File: src/rtl/vector_edisk_ctrl.sv
// Multi-board E-disk controller: per-board config latches, CPU-cycle to SDRAM
// address translation, and a request/ack handshake towards the SDRAM wrapper.
module vector_edisk_ctrl #(
    parameter int         NUM_DISKS = 1,
    parameter logic [7:0] BASE_PORT = 8'h10,
    parameter int         ADDR_W    = 25,
    localparam int        PAGE_W    = $clog2(4*NUM_DISKS+1)
) (
    input  logic              clk_sys,
    input  logic              reset_n,
    input  logic              io_wr,
    input  logic [7:0]        io_addr,
    input  logic [7:0]        io_din,
    input  logic [15:0]       cpu_addr,
    input  logic              ram_read,
    input  logic              write_n,
    input  logic              io_stack,
    input  logic              mem_req,
    input  logic              mem_we,
    output logic              out_req,
    output logic              out_we,
    output logic [ADDR_W-1:0] out_addr,
    input  logic              out_ack,
    output logic              mem_ack,
    output logic [PAGE_W-1:0] ed_page,
    output logic              conflict,
    input  logic              conflict_clr
);

    localparam logic [1:0] S_IDLE  = 2'd0;
    localparam logic [1:0] S_XLATE = 2'd1;
    localparam logic [1:0] S_ISSUE = 2'd2;
    localparam logic [1:0] S_DONE  = 2'd3;

    logic [1:0]        state;
    logic              io_wr_d;
    logic [7:0]        cfg [NUM_DISKS];
    logic [15:0]       a_q;
    logic              rd_q, wn_q, stk_q, we_q;
    logic [PAGE_W-1:0] page_x;
    logic [3:0]        n_hit;

    // One config write per io_wr rising edge; held strobes do not re-write.
    always_ff @(posedge clk_sys or negedge reset_n) begin
        if (!reset_n) begin
            io_wr_d <= 1'b0;
            for (int unsigned i = 0; i < unsigned'(NUM_DISKS); i++)
                cfg[i] <= '0;
        end else begin
            io_wr_d <= io_wr;
            if (io_wr && !io_wr_d) begin
                for (int unsigned i = 0; i < unsigned'(NUM_DISKS); i++)
                    if (io_addr == BASE_PORT + 8'(i))
                        cfg[i] <= io_din;
            end
        end
    end

    // Translation reads cfg before any same-cycle config update lands.
    always_comb begin : xlate
        logic [7:0] c;
        logic       mcyc, win, hs, hw, found;
        page_x = '0;
        n_hit  = '0;
        found  = 1'b0;
        c      = '0;
        win    = 1'b0;
        hs     = 1'b0;
        hw     = 1'b0;
        mcyc   = rd_q | ~wn_q;
        for (int unsigned i = 0; i < unsigned'(NUM_DISKS); i++) begin
            c   = cfg[i];
            win = a_q[15] & ((a_q[13] ^ a_q[14]) | (c[7] & a_q[13] & a_q[14])
                             | (c[6] & ~a_q[13] & ~a_q[14]));
            hs  = c[4] & stk_q & mcyc;
            hw  = c[5] & win & mcyc;
            if (hs || hw) begin
                n_hit = n_hit + 4'd1;
                if (!found) begin
                    found  = 1'b1;
                    page_x = PAGE_W'(1 + 4*i + (hs ? c[3:2] : c[1:0]));
                end
            end
        end
    end

    always_ff @(posedge clk_sys or negedge reset_n) begin
        if (!reset_n) begin
            state    <= S_IDLE;
            a_q      <= '0;
            rd_q     <= 1'b0;
            wn_q     <= 1'b1;
            stk_q    <= 1'b0;
            we_q     <= 1'b0;
            out_req  <= 1'b0;
            out_we   <= 1'b0;
            out_addr <= '0;
            mem_ack  <= 1'b0;
            ed_page  <= '0;
            conflict <= 1'b0;
        end else begin
            mem_ack <= 1'b0;
            if (conflict_clr)
                conflict <= 1'b0;
            case (state)
                S_IDLE: begin
                    if (mem_req) begin
                        a_q   <= cpu_addr;
                        rd_q  <= ram_read;
                        wn_q  <= write_n;
                        stk_q <= io_stack;
                        we_q  <= mem_we;
                        state <= S_XLATE;
                    end
                end
                S_XLATE: begin
                    ed_page  <= page_x;
                    out_addr <= ADDR_W'({page_x, a_q});
                    out_we   <= we_q;
                    out_req  <= 1'b1;
                    if (n_hit > 4'd1)
                        conflict <= 1'b1;
                    state <= S_ISSUE;
                end
                S_ISSUE: begin
                    if (out_ack) begin
                        out_req <= 1'b0;
                        mem_ack <= 1'b1;
                        state   <= S_DONE;
                    end
                end
                default: begin
                    state <= S_IDLE;
                end
            endcase
        end
    end

endmodule

File: config.mk
export PLATFORM = ihp-sg13g2
export DESIGN_NAME = vector_edisk_ctrl
export DESIGN_NICKNAME = d
export VERILOG_FILES = /design/src/rtl/vector_edisk_ctrl.sv
export SDC_FILE = /design/constraint.sdc
export NUM_CORES = 1
export LEC_CHECK = 0
export BUFFER_PORTS_ARGS = -buffer_cell sg13g2_buf_2
export CORE_MARGIN = 20
export CORE_UTILIZATION = 45
export CTS_BUF_LIST = sg13g2_buf_4
export DETAILED_ROUTE_END_ITERATION = 10
export PLACE_DENSITY = 0.85
export SKIP_LAST_GASP = 1
export SYNTH_ARGS = -nofsm -noshare
export SYNTH_HDL_FRONTEND = slang
export SYNTH_SLANG_ARGS = --single-unit
File: constraint.sdc
create_clock -name clk_sys -period 2.1 [get_ports clk_sys]
set_input_delay 0.105 -clock clk_sys [delete_from_list [all_inputs] [get_ports clk_sys]]
set_output_delay 0.105 -clock clk_sys [all_outputs]
set_load 0.05 [all_outputs]
## After elaboration in Yosys (flattened, before gate mapping)

Cells that the tools add are included.

| cells by class | value |
|---|---|
| $lt $le $gt $ge | 1 |
| bitwise operators | 16 |
| add/subtract/negate cells | 1 |
| reduce and logical (&&, ||, !) cells | 9 |
| eq/ne operators | 5 |
| multiplexer cells | 13 |

Operators by type and width:

| operator | count |
|---|---|
| $and A1 B1 Y1 | 9 |
| $eq A8 B5 Y1 const B | 1 |
| $reduce_and A2 Y1 | 4 |
| $mux W1 | 7 |
| $mux W2 | 3 |
| $pmux W2 S3 | 1 |
| $gt A4 B1 Y1 const B | 1 |
| $ne A2 B2 Y1 const B | 2 |
| $add A1 B2 Y3 const A | 1 |
| $mux W3 | 1 |
| $not A1 Y1 | 3 |
| $or A1 B1 Y1 | 3 |
| $eq A2 B1 Y1 const B | 1 |
| $eq A2 B2 Y1 const B | 1 |
| $logic_not A2 Y1 | 1 |
| $pmux W1 S2 | 1 |
| $reduce_bool A2 Y1 | 1 |
| $logic_and A1 B1 Y1 | 1 |
| $logic_not A1 Y1 | 1 |
| $logic_or A1 B1 Y1 | 1 |
| $xor A1 B1 Y1 | 1 |

| word-level totals | value |
|---|---|
| output and inout bits | 32 |
| bits in registers | 57 |
| input port bits | 42 |

## Depth between registers and ports, before layout

Gate-level depths: netlist (run 1).

| depth | value |
|---|---|
| depth after elaboration | 12 |
| gate-level depth with buffers | 5 |
| gate-level depth less buffers | 4 |

## Least setup slack after synthesis (run 1)

OpenSTA, ideal clock, no wires.

| timing | value |
|---|---|
| path type | reg2reg |
| start point | register state[0] |
| end point | register a_q[0] |
| arrival | 0.735 ns |
| cell stages (with the launch flop) | 4 |
| library setup time | 0.122 ns |
| path buffers | 1 |
| slack | 1.244 ns |
| cell sequence | dfrbpq_1 > nor3_2 > buf_1 > mux2_1 |

| on the way | value |
|---|---|
| longest elaborated chain between the ends | 2 |

Ends and longest elaborated chain:

| item | RTL line | source |
|---|---|---|
| start, declared | 35 | `logic [1:0] state;` |
| start signal, assigned | 89 | `state <= S_IDLE;` |
| start signal, assigned | 113 | `state <= S_XLATE;` |
| start signal, assigned | 123 | `state <= S_ISSUE;` |
| $logic_not A2 Y1 | 105 | `case (state)` |
| $reduce_and A2 Y1 (no line) | - |  |
| end signal, assigned | 108 | `a_q <= cpu_addr;` |
| end, declared | 38 | `logic [15:0] a_q;` |

Every way passes these cells.
A chain may end at the register's enable or synchronous reset.

## Worst setup path after layout (run 1)

| timing | value |
|---|---|
| start point | register io_wr_d |
| end point | register cfg[2] in the netlist's numbering |

| on the way | value |
|---|---|
| longest elaborated chain between the ends | 3 |

Ends and longest elaborated chain:

| item | RTL line | source |
|---|---|---|
| start, declared | 36 | `logic io_wr_d;` |
| start signal, assigned | 50 | `io_wr_d <= io_wr;` |
| $logic_not A1 Y1 | 51 | `if (io_wr && !io_wr_d) begin` |
| $logic_and A1 B1 Y1 | 51 |  |
| $reduce_and A2 Y1 (no line) | - |  |
| end signal, assigned by index | 54 | `cfg[i] <= io_din;` |
| end, declared | 37 | `logic [7:0] cfg [NUM_DISKS];` |

Every way passes these cells.

==> results.json, run 1 <==
{
  "routed_via_density": 5.574,
  "yosysTopAreaCellShare_pct": 67.28,
  "intPower_mw": 2.540,
  "drv_cap": 0,
  "nets": 279,
  "power_switching_mw": 0.8691,
  "criticalPathCategory": "reg -> reg",
  "grt_max_degree": 9,
  "slew_violations": 0,
  "placed_area_sq_um": 4565,
  "status": "complete, no violations",
  "layout_min_cycle_time_ns": 1.238,
  "grt_pass1_wl_um": 10120,
  "layout_common_cells": "68 x buf_2, 54 x dfrbpq_1, 44 x mux2_1",
  "fillers": 426,
  "clk_pin_slew_ns": 0.05,
  "crit_start": "io_wr_d",
  "synth-simple-area-share_pct": 6.045,
  "cts_resized": 0,
  "wirelength_um": 6741,
  "pwr-share-comb_pct": 28.5,
  "yosysTopAreaCell": "dfrbpq_1",
  "relSlewSlack_pct": 78.60,
  "switching_share_pct": 25.49,
  "wire_per_inst_um": 28.44,
  "ir_worst_vdd_v": 0.004711,
  "synth_comb_area_leader": "multiplexers",
  "drv_fanout": 0,
  "cts_root_buffer": "buf_4",
  "hold_viol_final": 0,
  "multiInputGateArea_sq_um": 1154,
  "worst_pin_slew_ns": 0.5367,
  "grt_usage_pct": 5.364,
  "skew_ns": 0.003107,
  "diodes": 0,
  "seqCellArea_sq_um": 2645,
  "r2r_cells": 4,
  "syn_inst": 151,
  "r2r-start": "io_wr_d",
  "path_delay_family": "simple AND/OR/NAND/NOR gates",
  "cts_made_buffers": 9,
  "nWellTaps": 0,
  "slowest_delay_ns": 0.47,
  "synth_top_cells_by_area": "dfrbpq_1 67%, mux2_1 20%, buf_1 1.8%",
  "timing.hold.ws_ns": 0.04231,
  "synth_compound_gate_area_share_pct": 2.259,
  "power_density_nw_per_um2": 716.9,
  "path_max_fanout": 8,
  "synth.area.mux_share_pct": 20.30,
  "period_share_pct": 58.97,
  "synthXorXnorAreaFrac_pct": 0.7384,
  "min_path_type": "in -> reg",
  "h-tree-depth": 3,
  "fp.dieW_um": 133.5,
  "initial_core_util_pct": 46.54,
  "crit_buf_inv": 0,
  "mostFrequentLayoutCell": "buf_2",
  "setup_viol": 0,
  "max_freq_ghz": 0.8076,
  "drive_gt1_share_pct": 33.33,
  "insertion_delay_ns": 0.23,
  "antenna_found_initial": 0,
  "drt_iter0_markers": 37,
  "cts.path.max_buffers": 2,
  "netlist_area_sq_um": 3932,
  "drt-pass1-iter-count": 4,
  "crit_end": "cfg[2]",
  "endpoint_kind": "register",
  "ys_seq_area_share_pct": 67.28,
  "num_vias": 1321,
  "reg2reg_slack_ns": 0.86,
  "layoutNonFillerInstCount": 237,
  "required_ns": 2.21,
  "die_area_sq_um": 17820,
  "grt_overflow": 0,
  "place_hpwl_um": 5430,
  "portBuffers": 67,
  "ys_seq_elements": 54,
  "crit_cells": 4,
  "ys_types": 23,
  "gp_congestion": 0.5415,
  "grt_pass1_vias": 1488,
  "pwr-share-seq_pct": 60.7,
  "antenna_left": 0,
  "area_growth_pct": 20.95,
  "rsz0062_at_grt": "false",
  "clockPowerShare_pct": 10.8,
  "fp-row-count": 24,
  "syn_area_per_cell_sq_um": 26.04,
  "r2r_end": "cfg[2]",
  "synth_warnings": 1,
  "drc": 0,
  "cp_slowest_cell": "nand4_1",
  "fin_area_sq_um": 4756,
  "dp_cells": 223,
  "setup_tns_ns": 0,
  "cp-start-kind": "register",
  "p_leak_nw": 264.6,
  "core_area_sq_um": 8448,
  "cts_tree": "done",
  "worst_ep_arrival_time_ns": 1.35,
  "crit_chain": "or4_1 > nor3_2 > nand4_1 > mux2_1",
  "cts_sinks": 54,
  "finish.utilization_pct": 56.29,
  "die_h_um": 133.5,
  "pin_count": 74
}
state kept, by name (all words and copies together) (netlist names):
register and flops:
we_q 1, ed_page 3, stk_q 1, conflict 1, io_wr_d 1, out_we 1, out_addr 16, mem_ack 1
out_req 1, a_q 16, cfg 8, state 2, wn_q 1, rd_q 1
worst reg2reg max path: stages (launching register included):
cell	delay, ns
dfrbpq_1	0.18
or4_1	0.16
nor3_2	0.07
nand4_1	0.47
mux2_1	0.24
layout make-up:
type / instances / area share, %
sequential: 54 / 55.63
multi-input combinational: 80 / 24.27
timing repair buffer: 84 / 15.99
clock buffer: 9 / 2.747
tie: 6 / 0.9157
clock inverter: 2 / 0.2289
inverter: 2 / 0.2289
power by group through the flow:
| stage | combinational, mW | sequential (mW) | clock [mW] |
|---|---|---|---|
| finish | 0.972 | 2.07 | 0.367 |
| global route | 1.03 | 2.10 | 0.414 |
| CTS | 0.991 | 2.08 | 0.380 |
| detailed placement | 0.982 | 2.10 | 0 |
| global placement | 0.968 | 2.08 | 0 |
| floorplan | 0.439 | 2.35 | 0 |
worst min-delay path by stage:
stage | cells after the start | to | start
5_1_grt | 2 | cfg[5] | io_din[5]
3_5_place_dp | 1 | io_wr_d | io_wr
2_1_floorplan | 0 | io_wr_d | io_wr
4_1_cts | 3 | mem_ack | out_ack
3_3_place_gp | 1 | io_wr_d | io_wr
6_report | 3 | mem_ack | out_ack
metrics by stage:
step	setup slack (ns)	power (mW)
finish	0.8617	3.409
global route	0.7977	3.549
CTS	0.8448	3.448
detailed placement	0.8106	3.079
global placement	0.8579	3.049
floorplan	1.244	2.791
Yosys cell counts, drive strengths merged:
cell and count:
xnor2 2, o21ai 3, buf 14, a21o 1, nor2b 4, nor4 1
nand4 2, tielo 1, nand2b 2, nor3 3, a22oi 2, mux2 44
or2 1, or4 1, dfrbpq 54, inv 2, nor2 6, and3 1
a21oi 3, nand2 4
cells by family after synthesis:
| group | count (synthesis) |
|---|---|
| xor gates and xnor gates | 2 |
| buffers and inverters | 16 |
| DFF | 54 |
| muxes | 44 |
| other | 1 |
| and+or+nand+nor | 25 |
| AOI/OAI and AO/OA | 9 |
per-layer routing:
layer | global-route usage, % | up-vias | wire [um]
Metal1 | - | 725 | -
Metal2 | 12.97 | 573 | 3472
Metal3 | 8.978 | 21 | 3158
Metal4 | 0 | 2 | 87
Metal5 | 0 | - | 23
what timing repair did:
item,4_1_cts,5_1_grt
hold endpoints to repair,3,0
hold buffers,3,0
setup buffers,0,0
No activity file was read; power rests on OpenSTA's default activity.
==> run 2: changes to the inputs <==
- PLACE_DENSITY: 0.85 -> 0.88
- clock period: 2.1 -> 1.05 ns (I/O delays scaled with it)
==> run 2 against run 1 <==
Combinational power is 110% higher. Non-clock buffer count up 21. Register-to-register slack worse by 0.78 ns. Sequential share of layout area shrank 3.7 points. Hold slack worse by 0.028 ns. First-iteration DRC count rose by 100%. Total power is 100% higher. Clock skew about the same. Utilization grew 4.0 points. Routed wire length rose by 7.1%. Maximum frequency grew 29%. Largest cell class unchanged. Largest power group unchanged.
==> results.json, run 2 (synthesis results as in run 1) <==
{
  "drc": 0,
  "p_leak_nw": 247.5,
  "min_path_type": "in -> reg",
  "drv_fanout": 0,
  "fp.dieW_um": 133.5,
  "power_density_nw_per_um2": 1355,
  "layout_min_cycle_time_ns": 0.9636,
  "wirelength_um": 7218,
  "fin_ws_ns": 0.08641,
  "cts.path.max_buffers": 2,
  "skew_ns": 0.002945,
  "h-tree-depth": 3,
  "core_area_sq_um": 8448,
  "drt-pass1-iter-count": 4,
  "grt_usage_pct": 5.636,
  "rsz0062_at_grt": "false",
  "dpl_worst_slack_ns": 0.1029,
  "antenna_found_initial": 0,
  "cts_setup_buffers": 0,
  "relSlewSlack_pct": 90.45,
  "metal3_length_um": 3216,
  "fp-row-count": 24,
  "grt_pass1_wl_um": 10550,
  "cp-start-kind": "register",
  "wl_metal4_um": 65,
  "cts_sinks": 54,
  "postCtsHoldBufs": 6,
  "max_freq_ghz": 1.038,
  "grt_overflow": 0,
  "diodes": 0,
  "status": "complete, no violations",
  "layout_common_cells": "70 x buf_2, 54 x dfrbpq_1, 44 x mux2_1",
  "setup_tns_ns": 0,
  "placed_area_sq_um": 4607,
  "endpoint_kind": "register",
  "wire_per_inst_um": 27.98,
  "nets": 300,
  "nWellTaps": 0,
  "antenna_left": 0,
  "ir_worst_vdd_v": 0.006326,
  "fin_area_sq_um": 5091,
  "clk_pin_slew_ns": 0.05,
  "area_growth_pct": 29.49,
  "worst_pin_slew_ns": 0.2393,
  "die_area_sq_um": 17820,
  "portBuffers": 67,
  "worst_ep_arrival_time_ns": 1.08,
  "initial_core_util_pct": 46.54,
  "routed_via_density": 5.492,
  "grt_pass1_vias": 1510,
  "mostFrequentLayoutCell": "buf_2",
  "cts_root_buffer": "buf_4",
  "die_h_um": 133.5,
  "cts_resized": 0,
  "reg_top3": "a_q: 16 flops, out_addr: 16 flops, cfg: 8 flops",
  "drive_gt1_share_pct": 31.78,
  "drt_iter0_markers": 74,
  "hold_viol_final": 0,
  "grt_max_degree": 9,
  "fillers": 413,
  "drv_cap": 0,
  "setup_viol": 0,
  "period_share_pct": 91.77,
  "place_hpwl_um": 5654,
  "path_max_fanout": 8,
  "cts_tree": "done",
  "gp_congestion": 0.5498,
  "slew_violations": 0,
  "insertion_delay_ns": 0.23,
  "cts_made_buffers": 9,
  "criticalPathCategory": "reg -> reg",
  "pin_count": 74,
  "num_vias": 1417,
  "metal2Wirelength_um": 3936,
  "required_ns": 1.16
}
[run 2: changes by cell type in the layout (fill, tap and decap cells not counted), sizes merged]
cell,delta
buf,+3
dlygate4sd3,+18
[run 2: where the power goes]
part / internal, mW / switching (mW) / total, mW
Combinational: 0.928 / 1.08 / 2.01
Sequential: 3.88 / 0.278 / 4.15
Clock: 0.322 / 0.414 / 0.736
Total: 5.13 / 1.77 / 6.90
[run 2: layout make-up]
| class | count | area (sq um) | area share [%] |
|---|---|---|---|
| Clock inverter | 2 | 10.89 | 0.2138 |
| Clock buffer | 9 | 130.6 | 2.566 |
| Timing Repair Buffer | 105 | 1096 | 21.53 |
| Sequential cell | 54 | 2645 | 51.96 |
| Inverter | 2 | 10.89 | 0.2138 |
| Multi-Input combinational cell | 80 | 1154 | 22.67 |
| Tie cell | 6 | 43.55 | 0.8553 |
[run 2: critical path, cell delays in order (launching register included)]
cell and delay, ns:
dfrbpq_1 0.18, or4_1 0.16, nor3_2 0.08, nand4_1 0.12, buf_2 0.15, mux2_1 0.15
[run 2: metal layers]
metal | share of wire (%) | GRT usage, % | vias to the layer above
Metal4 | 0.90 | 0 | 0
Metal1 | - | - | 771
Metal5 | 0 | 0 | -
Metal2 | 55 | 14.32 | 628
Metal3 | 45 | 8.918 | 18
[run 2: path summary, 6_finish.rpt]
check | start | to | slack, ns | cells past startpoint
min in group asynchronous | reset_n | ed_page[2] | 0.07 | 1
worst min-delay path | cpu_addr[9] | a_q[9] | 0.01 | 2
max in group asynchronous | reset_n | out_addr[9] | 0.62 | 3
worst min register to register | conflict | conflict | 0.28 | 1
worst max-delay path | io_wr_d | cfg[7] | 0.09 | 5
worst max register to register | io_wr_d | cfg[7] | 0.09 | 5
[run 2: through the flow]
step                utilization [%]  hold slack, ns  std cells  total power, mW
finish                        60.27         0.01417        258            6.896
global route                  60.27        0.002964        258            7.168
CTS                           57.37      0.00001460        243            6.923
detailed placement            54.53          0.1560        226            6.180
global placement              54.53          0.1515        226            6.123
floorplan                         -         0.08473        156            5.582
==> run 3: changes to the inputs <==
- CAP_MARGIN: not set -> 0
- CORE_MARGIN: 20 -> not set
- HOLD_SLACK_MARGIN: not set -> 0.12
==> run 3 against run 2 <==
Largest cell class unchanged. Design area up 4.0%. Via count is 1.6% lower. Largest power group unchanged. Setup slack lost 0.0055 ns. Register-to-register slack hardly changed. Utilization is 2.4 points higher. Critical path type unchanged. Clock power fell by 2%. Combinational power is 2% higher.
==> results.json, run 3 (synthesis results as in run 1) <==
{
  "status": "complete, no violations",
  "fp.dieW_um": 128.5,
  "die_h_um": 128.5,
  "antenna_found_initial": 0,
  "die_area_sq_um": 16510,
  "relSlewSlack_pct": 91.26,
  "setup_viol": 0,
  "p_leak_nw": 240.5,
  "slew_violations": 0,
  "reg2reg_slack_ns": 0.08,
  "hold_viol_final": 0,
  "grt_usage_pct": 6.029,
  "area_growth_pct": 34.70,
  "cts_root_buffer": "buf_4",
  "drv_cap": 0,
  "path_max_fanout": 8,
  "clk_pin_slew_ns": 0.05,
  "fin_area_sq_um": 5296,
  "hold_start": "io_addr[4]",
  "grt_overflow": 0,
  "routed_via_density": 5.129,
  "rsz0062_at_grt": "false",
  "r2r_cells": 3,
  "wirelength_um": 6909,
  "layout_common_cells": "68 x buf_2, 54 x dfrbpq_1, 44 x mux2_1",
  "grt_max_degree": 9,
  "min_path_type": "in -> reg",
  "core_area_sq_um": 8448,
  "num_vias": 1395,
  "endpoint_kind": "register",
  "max_freq_ghz": 1.032,
  "gp_congestion": 0.5335,
  "crit_start": "state[0]",
  "fp-row-count": 24,
  "drv_fanout": 0,
  "cts_made_buffers": 9,
  "h-tree-depth": 3,
  "holdPathStages": 4,
  "period_share_pct": 92.30,
  "r2r-start": "state[0]",
  "drt_iter0_markers": 41,
  "pin_count": 74,
  "worst_pin_slew_ns": 0.2191,
  "criticalPathCategory": "reg -> reg",
  "drc": 0,
  "diodes": 0,
  "ir_worst_vdd_v": 0.009235,
  "skew_ns": 0.003935,
  "power.total_mw": 6.917,
  "cts.path.max_buffers": 2,
  "power_density_nw_per_um2": 1306,
  "nWellTaps": 0,
  "finish.utilization_pct": 62.69,
  "cp-start-kind": "register",
  "placed_area_sq_um": 4632,
  "mostFrequentLayoutCell": "buf_2",
  "required_ns": 1.17,
  "drt-pass1-iter-count": 4,
  "reg_top3": "a_q: 16 flops, out_addr: 16 flops, cfg: 8 flops",
  "initial_core_util_pct": 46.54,
  "place_hpwl_um": 5315,
  "grt_pass1_vias": 1572,
  "drive_gt1_share_pct": 29.78,
  "wire_per_inst_um": 25.40,
  "nets": 314,
  "setup_tns_ns": 0,
  "insertion_delay_ns": 0.23,
  "cts_tree": "done",
  "portBuffers": 67,
  "antenna_left": 0,
  "layoutNonFillerInstCount": 272,
  "cts_sinks": 54,
  "grt_pass1_wl_um": 10510,
  "layout_min_cycle_time_ns": 0.9691,
  "dp_cells": 229,
  "worst_ep_arrival_time_ns": 1.09
}
run 3: cell count changes in the layout (fill, tap and decap cells not counted), sizes merged:
cell / before / now
buf: 93 / 96
dlygate4sd3: 21 / 32
run 3: final timing paths:
| check | end |
|---|---|
| hold reg to reg | conflict |
| min in group asynchronous | a_q[6] |
| setup / recovery | out_addr[12] |
| hold / removal | cfg[4] |
| max in group asynchronous | cfg[2] |
| setup reg to reg | out_addr[12] |
run 3: repair_timing:
action                                 in CTS  in global routing
resized for setup                           0                  0
hold buffers                               31                  1
setup buffers                               0                  0
endpoints found under the hold margin      33                  1
run 3: cell type report:
class / instances / area, sq um
Timing Repair Buffer: 119 / 1301
Fill cell: 391 / 3152
Multi-Input combinational cell: 80 / 1154
Inverter: 2 / 10.89
Sequential cell: 54 / 2645
Clock buffer: 9 / 130.6
Tie cell: 6 / 43.55
Clock inverter: 2 / 10.89
run 3: power breakdown:
part           internal (mW)  total [mW]  switching (mW)
clock                  0.321       0.721           0.400
combinational          0.963        2.05            1.09
sequential              3.88        4.14           0.267
total                   5.16        6.92            1.76
run 3: worst max-delay path, cell delays in order (launching register included):
cell and delay (ns):
dfrbpq_1 0.22, nor2b_1 0.18, buf_1 0.24, mux2_1 0.21
run 3: metal layers:
metal	wire length (um)	global-route usage (%)	up-vias
Metal2	3873	15.44	586
Metal4	78	0.1154	0
Metal1	-	-	797
Metal5	0	0	-
Metal3	2956	9.296	12
run 3: per-stage QoR:
step	worst slack, ns	hold WS (ns)
2_1_floorplan	0.1938	0.08473
3_3_place_gp	0.09463	0.1523
3_5_place_dp	0.06988	0.1507
4_1_cts	0.06712	0.1254
5_1_grt	0.01017	0.2167
6_report	0.08088	0.2279
